==> src/rtl/id_forward_scoreboard_pkg.sv <==
// Shared types and constants for the decode-stage forwarding scoreboard.
// Entry fields are sized for the widest supported configuration; narrower ports zero-extend.
package id_forward_scoreboard_pkg;

  localparam int SB_ADDR_W = 8;
  localparam int SB_LAT_W  = 4;

  localparam int SLOT_EX  = 0;
  localparam int SLOT_MEM = 1;
  localparam int SLOT_WB  = 2;

  localparam int READY_ALU  = 0;
  localparam int READY_LOAD = 1;

  typedef struct packed {
    logic                 valid;
    logic [SB_ADDR_W-1:0] dst;
    logic [SB_LAT_W-1:0]  rdy;
  } sbEntry_t;

  function automatic sbEntry_t makeEntry(input logic valid, input logic [SB_ADDR_W-1:0] dst,
                                         input logic [SB_LAT_W-1:0] rdy);
    sbEntry_t e;
    e.valid = valid;
    e.dst   = dst;
    e.rdy   = rdy;
    return e;
  endfunction

endpackage

==> src/rtl/id_forward_scoreboard_fwd_port_resolve.sv <==
// One decode read port: finds the youngest in-flight producer of its register and
// either forwards that slot's result, falls back to the register file, or flags a hazard.
module fwd_port_resolve
  import id_forward_scoreboard_pkg::*;
#(
  parameter int DATA_W = 32,
  parameter int ADDR_W = 5,
  parameter int DEPTH  = 3
) (
  input  logic                    en,
  input  logic [ADDR_W-1:0]       addr,
  input  logic [DATA_W-1:0]       rfData,
  input  logic [DEPTH*DATA_W-1:0] stageData,
  input  sbEntry_t [DEPTH-1:0]    entries,
  output logic [DATA_W-1:0]       data,
  output logic                    fwd,
  output logic                    hazard
);

  logic                 hit;
  int                   hitIdx;
  logic [SB_LAT_W-1:0]  hitRdy;
  logic [SB_ADDR_W-1:0] addrExt;

  assign addrExt = SB_ADDR_W'(addr);

  // NOTE: every variable written here gets a default first, so no path leaves a latch.
  always_comb begin
    hit    = 1'b0;
    hitIdx = 0;
    hitRdy = '0;
    // Scan oldest to youngest so the lowest matching slot is the one left standing.
    for (int k = DEPTH - 1; k >= 0; k--) begin
      if (entries[k].valid && entries[k].dst == addrExt) begin
        hit    = 1'b1;
        hitIdx = k;
        hitRdy = entries[k].rdy;
      end
    end

    data   = rfData;
    fwd    = 1'b0;
    hazard = 1'b0;
    if (en && addr != '0 && hit) begin
      if (hitIdx >= int'(hitRdy)) begin
        data = stageData[hitIdx*DATA_W +: DATA_W];
        fwd  = 1'b1;
      end else begin
        hazard = 1'b1;
      end
    end
  end

endmodule

==> src/rtl/id_forward_scoreboard.sv <==
// Decode-stage hazard and forwarding unit: a shifting scoreboard of in-flight writes,
// per-port operand resolution, load-use stall generation and a saturating stall counter.
module id_forward_scoreboard
  import id_forward_scoreboard_pkg::*;
#(
  parameter int DATA_W = 32,
  parameter int ADDR_W = 5,
  parameter int NUM_RD = 2,
  parameter int DEPTH  = 3,
  parameter int LAT_W  = 2,
  parameter int CNT_W  = 16
) (
  input  logic                     clk,
  input  logic                     rst,
  input  logic                     id_valid,
  input  logic                     id_wen,
  input  logic [ADDR_W-1:0]        id_dst,
  input  logic [LAT_W-1:0]         id_ready_slot,
  input  logic [NUM_RD-1:0]        rd_en,
  input  logic [NUM_RD*ADDR_W-1:0] rd_addr,
  input  logic [NUM_RD*DATA_W-1:0] rf_data,
  input  logic [DEPTH*DATA_W-1:0]  stage_data,
  input  logic [DEPTH-1:0]         flush_mask,
  input  logic                     cnt_clr,
  output logic [NUM_RD*DATA_W-1:0] rd_data,
  output logic [NUM_RD-1:0]        rd_fwd,
  output logic                     stall,
  output logic [CNT_W-1:0]         stall_cnt
);

  sbEntry_t [DEPTH-1:0] sb;
  logic [NUM_RD-1:0]    portHazard;
  logic                 doInsert;

  assign doInsert = id_valid && id_wen && (id_dst != '0) && !stall;
  assign stall    = |portHazard;

  for (genvar r = 0; r < NUM_RD; r++) begin : g_port
    fwd_port_resolve #(
      .DATA_W(DATA_W),
      .ADDR_W(ADDR_W),
      .DEPTH (DEPTH)
    ) u_resolve (
      .en       (rd_en[r]),
      .addr     (rd_addr[r*ADDR_W +: ADDR_W]),
      .rfData   (rf_data[r*DATA_W +: DATA_W]),
      .stageData(stage_data),
      .entries  (sb),
      .data     (rd_data[r*DATA_W +: DATA_W]),
      .fwd      (rd_fwd[r]),
      .hazard   (portHazard[r])
    );
  end

  // NOTE: only the valid bits need clearing on reset; stale dst/rdy behind a cleared
  // valid bit can never match, but clearing the whole entry keeps simulation X-free.
  always_ff @(posedge clk) begin
    if (rst) begin
      sb        <= '0;
      stall_cnt <= '0;
    end else begin
      // NOTE: non-blocking updates let every slot sample its upstream neighbour's old value.
      sb[SLOT_EX] <= makeEntry(doInsert && !flush_mask[SLOT_EX],
                               SB_ADDR_W'(id_dst), SB_LAT_W'(id_ready_slot));
      for (int k = 1; k < DEPTH; k++) begin
        sb[k]       <= sb[k-1];
        sb[k].valid <= sb[k-1].valid && !flush_mask[k];
      end

      if (cnt_clr) begin
        stall_cnt <= '0;
      end else if (stall && stall_cnt != {CNT_W{1'b1}}) begin
        stall_cnt <= stall_cnt + 1'b1;
      end
    end
  end

endmodule
==> config.mk <==
export PLATFORM = ihp-sg13g2
export DESIGN_NAME = id_forward_scoreboard
export DESIGN_NICKNAME = d
export VERILOG_FILES = /design/src/rtl/id_forward_scoreboard_pkg.sv /design/src/rtl/id_forward_scoreboard_fwd_port_resolve.sv /design/src/rtl/id_forward_scoreboard.sv
export SDC_FILE = /design/constraint.sdc
export NUM_CORES = 1
export LEC_CHECK = 0
export ABC_CLOCK_PERIOD_IN_PS = 2000
export BUFFER_PORTS_ARGS = -buffer_cell sg13g2_buf_2
export CAP_MARGIN = 20
export CELL_PAD_IN_SITES_DETAIL_PLACEMENT = 0
export CELL_PAD_IN_SITES_GLOBAL_PLACEMENT = 1
export CORE_MARGIN = 22
export CORE_UTILIZATION = 33
export CTS_BUF_LIST = sg13g2_buf_8
export CTS_CLUSTER_DIAMETER = 60
export CTS_CLUSTER_SIZE = 6
export DETAILED_ROUTE_END_ITERATION = 6
export GPL_TIMING_DRIVEN = 0
export PLACE_DENSITY = 0.91
export SYNTH_ARGS = -nofsm -noshare
export SYNTH_HDL_FRONTEND = slang
export SYNTH_SLANG_ARGS = --single-unit
==> constraint.sdc <==
create_clock -name clk -period 2 [get_ports clk]
set_clock_uncertainty 0.1 [all_clocks]
set_input_delay 0.4 -clock clk [delete_from_list [all_inputs] [get_ports clk]]
set_output_delay 0.4 -clock clk [all_outputs]
set_load 0.02 [all_outputs]
# Word-level counts from Yosys, hierarchy flattened
# Cells that the tools add are included.
# Widths: inputs -> output; s select.
[classes]
reduce_logical = 26
order_cmp = 2
addsub = 1
n_shift = 2
n_mux = 30
eq_ne = 7
[op_table]
columns = ["operator", "count"]
rows = [
  ["$shiftx 96x8->32", 2],
  ["$mux 32", 4],
  ["$eq 8x5->1", 6],
  ["$mux 4", 6],
  ["$logic_and 1x1->1", 17],
  ["$add 16x1->16 const B", 1],
  ["$ne 16x16->1 const B", 1],
  ["$reduce_bool 5->1", 3],
  ["$mux 1", 14],
  ["$mux 2", 6],
  ["$ge 2x4->1", 2],
  ["$logic_not 1->1", 4],
  ["$reduce_or 2->1", 2],
]
[totals]
inputBits = 187
regBits = 55
elab_cells = 80
output_inout_bits = 83

# Longest topological paths before layout
# Gate-level depths: netlist (run 1).
[logic_depth]
depth_word = 12
depth_mapped = 9
ltp_nobuf = 7

# By module
# From an unflattened synthesis (run 1), not the netlist that was laid out.
[hier_totals]
cells_unflattened = 603
area_unflattened_um2 = 7876.3
[modules_own_cells]
columns = ["module", "area_per_inst_um2", "seq_area_each_um2", "cells_each", "instances"]
rows = [
  ["fwd_port_resolve", 2433.1, 0.0, 228, 2],
  ["id_forward_scoreboard", 3010.1, 1959.6, 147, 1],
]

# Worst setup path before layout (run 1)
# No wires, ideal clock.
[synth_timing]
kind = "input to output"
from = "in rd_addr[8]"
to = "out rd_data[33]"
slack_ns = -0.192
path_stages = 9
required_time_ns = 1.500
arrival_time_ns = 1.692
cell_sequence = "xor2_1 -> nor4_1 -> and2_1 -> nand2b_1 -> buf_1 -> buf_1 -> mux2_1 -> mux2_1 -> mux2_1"
[synth_between]
elab_chain_len = 8
elab_cells_between_ends = 22
[synth_rtl]
columns = ["item", "line", "source"]
rows = [
  ["start: declaration", "id_forward_scoreboard.sv:20", "input logic [NUM_RD*ADDR_W-1:0] rd_addr,"],
  ["$eq 8x5->1", "id_forward_scoreboard_fwd_port_resolve.sv:34", "if (entries[k].valid && entries[k].dst == addrExt) begin"],
  ["$logic_and 1x1->1", "id_forward_scoreboard_fwd_port_resolve.sv:34", ""],
  ["$mux 2 or $mux 4 (tied branches) (3 in series)", "id_forward_scoreboard_fwd_port_resolve.sv:34", ""],
  ["$shiftx 96x8->32 or $ge 2x4->1 (tied branches)", "id_forward_scoreboard_fwd_port_resolve.sv:46, id_forward_scoreboard_fwd_port_resolve.sv:45", ""],
  ["$mux 32", "id_forward_scoreboard_fwd_port_resolve.sv:45", "if (hitIdx >= int'(hitRdy)) begin"],
  ["$mux 32 *", "id_forward_scoreboard_fwd_port_resolve.sv:44", "if (en && addr != '0 && hit) begin"],
  ["end: declaration", "id_forward_scoreboard.sv:25", "output logic [NUM_RD*DATA_W-1:0] rd_data,"],
]
# Mark *: on every way between the ends. The rest lies on a longest branch, timed or not.

# Worst setup path in the final report (run 1)
[layout_timing]
from = "in rd_addr[0]"
to = "out rd_data[20]"
# The elaborated chain is that of the path after synthesis.

==> reports/results.txt, run 1 <==
starting density of the core: 33.2%
Final Util: 57.0%
Worst R2R Setup Slack: 140 ps
DP HPWL: 22300 um
final hold violation count: 0
CP Max Fanout: 8
CTS buffer count: 9
CTS tree: built
Synth warnings: 1
cts hold-fix bufs: 0
Synth area leader: mux2_1
Final Max Tran Viols: 0
syn avg cell area: 16.7 sq um
port bufs: 268
initial antenna violation count: 0
DRT Pass-1 Iters: 4
Crit. End Element: output port
RSZ-0062 raised after global routing: true
Register Area: 1960 sq um
Top FF cell, synth: dfrbpq_1
Metal3 WL: 12200 um
Die W: 200 um
sequential area share after synthesis: 24.5%
Metal2 wire length: 15000 um
worst setup margin: -432 ps
Die H: 200 um
Placer Congestion: 0.617
WL Metal4: 722 um
count of endpoints failing setup in the final report: 67
Slew HR: 87.2%
FF-to-FF path depth: 11
status: finished, violations left
Synth top area share: 46.5%
Routed WL: 28000 um
core area: 24100 sq um
Design Area, Final: 13700 sq um
cells after synthesis: 480
worst skew pair latency: 170 ps
io pins: 270
CP Data Required Time: 1500 ps
Worst Path Class, Setup: primary input to output port
ANT nets after route: 0
fin crit share: 122%
Finished Layout Cells: 859
commonest cells in the netlist: mux2_1, dfrbpq_1, nor2_1
vias per cell: 5.65
Antenna Cells: 0
Seq cells post-synth: 40
worst slew pin tran: 321 ps
CP Data Arrival Time: 1930 ps
top post-synthesis cells by area: mux2_1, dfrbpq_1, xor2_1
violated checks: negative setup slack
Lkg Pwr: 803 nW
share of layout cells above drive strength 1: 49.2%
Synth Cell Area: 8010 sq um
Wirelength per Cell: 32.6 um
die area: 39900 sq um
post-synth cell types: 32
first-pass GRT wire length: 38900 um
DR vias: 4852
startpoint types: primary input
Reg clk slew, reported paths: 30 ps
WHS Path Cells: 1
max-fanout violation count: 0
Cell Area, Placed: 11200 sq um
placed cell count: 812
# DRC: 0
worst vdd ir: 4.43 mV
max cap viols: 0
Clock Path Buffers: 2
CTS Root Buffer Type: buf_8
HP Class: flip-flop to flip-flop
count leader, synth: mux2_1
Final TNS setup: -24560 ps
Tap Cells: 0
Max Used Layer: Metal5
Total Routing Usage GR: 8.74%
area of the multi-input gates: 5780 sq um
min Tclk post-route: 2430 ps
clk sinks: 40
largest net degree at the start of global routing: 9
power per cell area: 161 nW/um^2
nets: 1048
total gr overflow: 0
Layout fillers: 1263
FMAX: 0.411 GHz
vias in the first global route: 5053
Initial DRC Count: 240
number of H-tree levels: 3
std cell rows: 41
Syn-to-layout area delta: 71.6%
-- through the flow --
step | power, mW | hold WS, ps | setup WS (ps)
3_3_place_gp | 1.55 | 148 | -506
4_1_cts | 2.21 | 160 | -448
5_1_grt | 2.29 | 163 | -560
2_1_floorplan | 1.34 | 146 | -94.8
6_report | 2.21 | 156 | -432
3_5_place_dp | 1.56 | 152 | -754
-- what timing repair did --
item                                    in CTS  in global routing
setup buffers                               34                 10
endpoints found under the setup margin      77                 82
gates resized for setup                    158                 39
pin swaps                                   20                 20
gates cloned                                 0                  0
-- area by class of cell --
| cell class | count | area share, % |
|---|---|---|
| tie | 40 | 2.11 |
| inverter | 14 | 0.555 |
| sequential | 40 | 14.3 |
| clock buffer | 9 | 1.55 |
| buffer | 35 | 4.36 |
| timing repair buffer | 335 | 35.1 |
| multi-input combinational | 386 | 42.1 |
-- logic make-up after synthesis --
kind of cell    synth area share, %
simple gates                   15.0
flops                          24.5
buf+inv                        4.92
mux                            46.5
xor+xnor                       5.44
other cells                  0.0906
compound gates                 3.67
-- where the power goes --
part	switching, mW	internal (mW)
Clock	0.200	0.330
Sequential	0.00882	1.10
Combinational	0.214	0.360
-- layer usage --
metal / GRT usage, % / vias to the layer above
Metal1: - / 2470
Metal2: 22.4 / 2252
Metal3: 13.5 / 126
Metal4: 0.170 / 4
Metal5: 0 / -
-- cells in the final DEF (no fill, tap or decap), types with 5 or more instances in the layout --
cell,Yosys,routed
inv_1,14,14
o21ai_1,18,18
nand4_1,5,5
nor4_2,6,7
dfrbpq_1,40,40
buf_8,1,98
and2_1,11,10
xor2_1,22,22
xnor2_1,8,8
buf_2,10,211
a221oi_1,6,6
mux2_1,205,146
tiehi,1,40
mux2_2,0,59
nor2_1,32,31
buf_4,0,19
buf_1,28,31
buf_16,0,20
nor2b_1,24,24
nand2b_1,7,6
nor3_1,10,10
-- state kept, by name (all words and copies together), names as in the netlist --
name / cells
sb: 24
stall_cnt: 16
-- path summary, 6_finish.rpt --
check               startpoint       endpoint
setup reg to reg  stall_cnt[0]  stall_cnt[12]
hold reg to reg         sb[13]         sb[26]
setup / recovery    rd_addr[0]    rd_data[20]
hold / removal          sb[13]         sb[26]
-- worst max-delay path: stages --
cell and delay (ps):
buf_2 90, xnor2_1 90, nand4_1 140, nor3_2 160
nand2b_1 120, buf_2 120, buf_2 130, buf_4 150
mux2_1 170, mux2_1 130, mux2_2 150, buf_8 80
(Power assumes the default switching activity.)
==> run 2: changes to the inputs <==
--- a/config.mk
+++ b/config.mk
@@ -17,6 +17,7 @@
 export CTS_CLUSTER_SIZE = 6
 export DETAILED_ROUTE_END_ITERATION = 6
 export GPL_TIMING_DRIVEN = 0
+export MAX_ROUTING_LAYER = Metal4
 export PLACE_DENSITY = 0.91
 export SYNTH_ARGS = -nofsm -noshare
 export SYNTH_HDL_FRONTEND = slang
==> reports/results.txt, run 2 (synthesized netlist as in run 1, its figures left out) <==
worst path cell trace: buf_2 > xnor2_1 > nand4_1 > nor3_2 > nand2b_1 > buf_2 > buf_2 > buf_4 > mux2_1 > mux2_1 > mux2_2 > buf_8 (unchanged)
Clock Path Buffers: 2 (unchanged)
clk sinks: 40 (unchanged)
WHS Path Cells: 1 (unchanged)
power per cell area: 161 nW/um^2 (about the same)
max-fanout violation count: 0 (unchanged)
Largest register FFs: 24 (unchanged)
fin crit share: 122% (about the same)
RSZ-0062 raised after global routing: true (unchanged)
most common cell after layout, fill and taps aside: buf_2 (unchanged)
share of layout cells above drive strength 1: 49.2% (unchanged)
Worst Path Class, Setup: primary input to output port (unchanged)
CP max stage cell: mux2_1 (unchanged)
die area: 39900 sq um (unchanged)
Antenna Cells: 0 (unchanged)
Total Routing Usage GR: 12.2% (was 8.74%)
core area: 24100 sq um (unchanged)
Worst path most repeated cell: buf_2 (unchanged)
vias per cell: 5.57 (was 5.65)
std cell rows: 41 (unchanged)
worst vdd ir: 4.43 mV (about the same)
Slew HR: 87.3% (was 87.2%)
min Tclk post-route: 2440 ps (was 2430 ps)
HP Class: flip-flop to flip-flop (unchanged)
Final Max Tran Viols: 0 (unchanged)
nets: 1048 (unchanged)
Tap Cells: 0 (unchanged)
Wirelength per Cell: 32.5 um (was 32.6 um)
FF-to-FF path depth: 11 (unchanged)
total gr overflow: 0 (unchanged)
Routed WL: 27900 um (was 28000 um)
Die H: 200 um (unchanged)
ANT nets after route: 0 (unchanged)
worst path bufs/invs: 5 (unchanged)
worst setup margin: -439 ps (was -432 ps)
Syn-to-layout area delta: 71.3% (was 71.6%)
DR vias: 4782 (was 4852)
most frequent cells in the layout: buf_2, mux2_1, buf_8 (unchanged)
violated checks: negative setup slack (unchanged)
count of endpoints failing setup in the final report: 67 (unchanged)
vias in the first global route: 5069 (was 5053)
Placer Congestion: 0.780 (was 0.617)
Die W: 200 um (unchanged)
initial antenna violation count: 0 (unchanged)
CP Data Arrival Time: 1940 ps (was 1930 ps)
DP HPWL: 22300 um (unchanged)
CTS tree: built (unchanged)
final hold violation count: 0 (unchanged)
# DRC: 0 (unchanged)
worst slew pin tran: 318 ps (was 321 ps)
critical path's top delay family: buffers and inverters (unchanged)
starting density of the core: 33.2% (unchanged)
Initial DRC Count: 247 (was 240)
CTS buffer count: 9 (unchanged)
DRT Pass-1 Iters: 4 (unchanged)
number of H-tree levels: 3 (unchanged)
startpoint types: primary input (unchanged)
port bufs: 268 (unchanged)
CP Data Required Time: 1500 ps (about the same)
Lkg Pwr: 804 nW (was 803 nW)
Levels on crit path: 12 (unchanged)
status: finished, violations left (unchanged)
FMAX: 0.410 GHz (was 0.411 GHz)
max incr delay on CP: 170 ps (about the same)
cts hold-fix bufs: 0 (unchanged)
CTS Root Buffer Type: buf_8 (unchanged)
io pins: 270 (unchanged)
CP Max Fanout: 8 (unchanged)
Reg clk slew, reported paths: 30 ps (about the same)
max cap viols: 0 (unchanged)
Biggest register: sb (unchanged)
Crit. End Element: output port (unchanged)
Hold WS: 156 ps (about the same)
Largest regs: sb x24, stall_cnt x16 (unchanged)
largest net degree at the start of global routing: 9 (unchanged)
worst skew pair latency: 170 ps (about the same)
Final Power: 2.21 mW (about the same)
first-pass GRT wire length: 38900 um (about the same)
[run 2: cell count changes in the layout (fill, tap and decap cells not counted)]
| cell | change |
|---|---|
| buf_16 | -1 |
| buf_8 | +1 |
[run 2: timing repair]
item                                    4_1_cts  5_1_grt
setup buffers                                34       10
endpoints found under the setup margin       77       82
resized for setup                           158       38
pin swaps                                    20       20
cloned                                        0        0
[run 2: metrics by stage]
stage / instance area (sq um) / TNS [ps] / cells / setup WS, ps / util [%]
6_report: 13700 / -24800 / 859 / -439 / 56.9
2_1_floorplan: 8610 / -3420 / 519 / -94.8 / -
4_1_cts: 13300 / -25320 / 852 / -448 / 55.3
5_1_grt: 13700 / -30400 / 859 / -560 / 56.9
3_5_place_dp: 11200 / -45040 / 812 / -754 / 46.6
3_3_place_gp: 11000 / -30780 / 787 / -506 / 45.8
[run 2: final timing paths]
path / from / endpoint / slack, ps
worst min register to register: sb[13] / sb[26] / 160
worst max-delay path: rd_addr[0] / rd_data[20] / -440
worst max register to register: stall_cnt[0] / stall_cnt[12] / 130
worst min-delay path: sb[13] / sb[26] / 160
[run 2: report_power, final]
group	total (mW)	switching, mW	internal [mW]
registers	1.11	0.00868	1.10
clock network	0.531	0.201	0.330
logic	0.573	0.215	0.358
[run 2: metal layers]
| metal | wire length (um) | part of all wire [%] | vias to the layer above | GRT usage, % |
|---|---|---|---|---|
| Metal5 | 0 | 0 | - | - |
| Metal4 | 594 | 2.1 | 0 | 0.170 |
| Metal3 | 12200 | 44 | 104 | 13.4 |
| Metal2 | 15100 | 54 | 2209 | 22.6 |
| Metal1 | - | - | 2469 | - |
[run 2: final cells by class]
class,count,area (sq um)
multi-input cells,386,5780
fillers,1264,10400
clock buffers,9,212
inverters,14,76.2
tie cells,40,290
flip-flops and latches,40,1960
repair buffers,335,4800
plain buffers,35,599
==> run 3: changes to the inputs <==
--- a/config.mk
+++ b/config.mk
@@ -19,6 +19,7 @@
 export GPL_TIMING_DRIVEN = 0
 export MAX_ROUTING_LAYER = Metal4
 export PLACE_DENSITY = 0.91
+export SKIP_CTS_REPAIR_TIMING = 1
 export SYNTH_ARGS = -nofsm -noshare
 export SYNTH_HDL_FRONTEND = slang
 export SYNTH_SLANG_ARGS = --single-unit
==> reports/results.txt, run 3 (synthesized netlist as in run 1, its figures left out) <==
Design Area, Final: 13500 sq um (was 13700 sq um)
CP Data Arrival Time: 1970 ps (was 1940 ps)
Layout fillers: 1281 (was 1264)
die area: 39900 sq um (unchanged)
CP Data Required Time: 1500 ps (about the same)
vias in the first global route: 4829 (was 5069)
sequential share of power: 50.3% (was 50.1%)
fin crit share: 124% (was 122%)
Syn-to-layout area delta: 68.4% (was 71.3%)
HP Class: flip-flop to flip-flop (unchanged)
final hold violation count: 0 (unchanged)
DP HPWL: 22300 um (unchanged)
first-pass GRT wire length: 35600 um (was 38900 um)
worst skew pair latency: 170 ps (about the same)
max-fanout violation count: 0 (unchanged)
Die W: 200 um (unchanged)
routing usage on Metal4: 0% (was 0.170%)
logic gate share of total power: 25.6% (was 25.9%)
Die H: 200 um (unchanged)
CP Max Fanout: 4 (was 8)
std cell rows: 41 (unchanged)
Wirelength per Cell: 32.3 um (was 32.5 um)
CTS buffer count: 9 (unchanged)
Antenna Cells: 0 (unchanged)
violated checks: negative setup slack (unchanged)
Int Pwr: 1.78 mW (was 1.79 mW)
Placer Congestion: 0.780 (unchanged)
number of H-tree levels: 3 (unchanged)
worst slew pin tran: 303 ps (was 318 ps)
Largest register FFs: 24 (unchanged)
Worst Path Class, Setup: primary input to output port (unchanged)
FMAX: 0.404 GHz (was 0.410 GHz)
Total Routing Usage GR: 11.2% (was 12.2%)
Clk pwr share: 24.1% (was 24.0%)
most common cell after layout, fill and taps aside: buf_2 (unchanged)
max cap viols: 0 (unchanged)
vias per cell: 5.65 (was 5.57)
Biggest register: sb (unchanged)
worst setup margin: -474 ps (was -439 ps)
starting density of the core: 33.2% (unchanged)
core area: 24100 sq um (unchanged)
Slew HR: 87.9% (was 87.3%)
GR peak layer: Metal2 (unchanged)
count of endpoints failing setup in the final report: 69 (was 67)
Lkg Pwr: 811 nW (was 804 nW)
initial antenna violation count: 0 (unchanged)
total gr overflow: 0 (unchanged)
Sw Share: 19.2% (was 19.1%)
Routed WL: 27800 um (was 27900 um)
area of the multi-input gates: 5780 sq um (about the same)
min Tclk post-route: 2470 ps (was 2440 ps)
Final TNS setup: -27340 ps (was -24800 ps)
RSZ-0062 raised after global routing: true (unchanged)
Reg clk slew, reported paths: 30 ps (about the same)
port bufs: 268 (unchanged)
most frequent cells in the layout: buf_2, mux2_1, buf_8 (unchanged)
Crit. End Element: output port (unchanged)
share of layout cells above drive strength 1: 48.2% (was 49.2%)
Metal2 Resource Use GR: 20.0% (was 22.6%)
DR vias: 4862 (was 4782)
status: finished, violations left (unchanged)
routing usage on Metal3: 13.0% (was 13.4%)
Initial DRC Count: 225 (was 247)
clk sinks: 40 (unchanged)
Final Power: 2.21 mW (about the same)
nets: 1050 (was 1048)
power per cell area: 164 nW/um^2 (was 161 nW/um^2)
largest net degree at the start of global routing: 9 (unchanged)
Tap Cells: 0 (unchanged)
io pins: 270 (unchanged)
Register Area: 1960 sq um (unchanged)
ANT nets after route: 0 (unchanged)
Final Max Tran Viols: 0 (unchanged)
# DRC: 0 (unchanged)
CTS tree: built (unchanged)
Clock Path Buffers: 2 (unchanged)
Largest regs: sb x24, stall_cnt x16 (unchanged)
CTS Root Buffer Type: buf_8 (unchanged)
Psw: 424 uW (about the same)
worst vdd ir: 3.97 mV (was 4.43 mV)
Cell Area, Placed: 11200 sq um (unchanged)
DRT Pass-1 Iters: 4 (unchanged)
startpoint types: primary input (unchanged)
-- run 3: cell count changes in the layout (fill, tap and decap cells not counted), moves of 3 or more --
| cell | previous run | this run |
|---|---|---|
| buf_1 | 31 | 41 |
| buf_16 | 19 | 16 |
| buf_4 | 19 | 25 |
| buf_8 | 99 | 88 |
-- run 3: worst paths after layout --
kind	startpoint	cells after the start	end	slack, ps
setup reg to reg	sb[33]	12	stall_cnt[13]	110
hold / removal	sb[13]	1	sb[26]	160
setup / recovery	rd_addr[2]	12	rd_data[1]	-470
hold reg to reg	sb[13]	1	sb[26]	160
-- run 3: metal layers --
layer / wire length [um] / vias to the layer above
Metal4: 1030 / 0
Metal5: 0 / -
Metal3: 12200 / 138
Metal1: - / 2475
Metal2: 14600 / 2249
-- run 3: worst max-delay path, stage by stage --
cell	delay, ps
buf_16	60
xor2_1	100
nor4_2	210
nand3_1	130
a221oi_1	210
nor2_1	90
a221oi_1	150
buf_4	160
buf_2	90
buf_1	90
mux2_2	200
buf_8	90
-- run 3: cell type report --
type / instances / area share, %
Multi-Input combinational cell: 386 / 42.9
Timing Repair Buffer: 336 / 33.6
Sequential cell: 40 / 14.5
Tie cell: 40 / 2.15
Inverter: 14 / 0.565
Clock buffer: 9 / 1.57
Buffer: 36 / 4.66
-- run 3: per-stage QoR --
step           hold WS (ps)  instances  utilization, %  worst slack, ps
2_1_floorplan           146        519               -            -94.8
3_3_place_gp            148        787            45.8             -506
3_5_place_dp            152        812            46.6             -754
4_1_cts                 160        821            47.5             -755
5_1_grt                 174        861            55.9             -593
6_report                156        861            55.9             -474
-- run 3: power groups by stage --
stage / Sequential (mW) / Combinational (mW) / Clock [mW]
6_report: 1.11 / 0.564 / 0.533
5_1_grt: 1.11 / 0.596 / 0.580
4_1_cts: 1.11 / 0.445 / 0.548
3_5_place_dp: 1.12 / 0.444 / 0
3_3_place_gp: 1.12 / 0.432 / 0
2_1_floorplan: 1.12 / 0.225 / 0
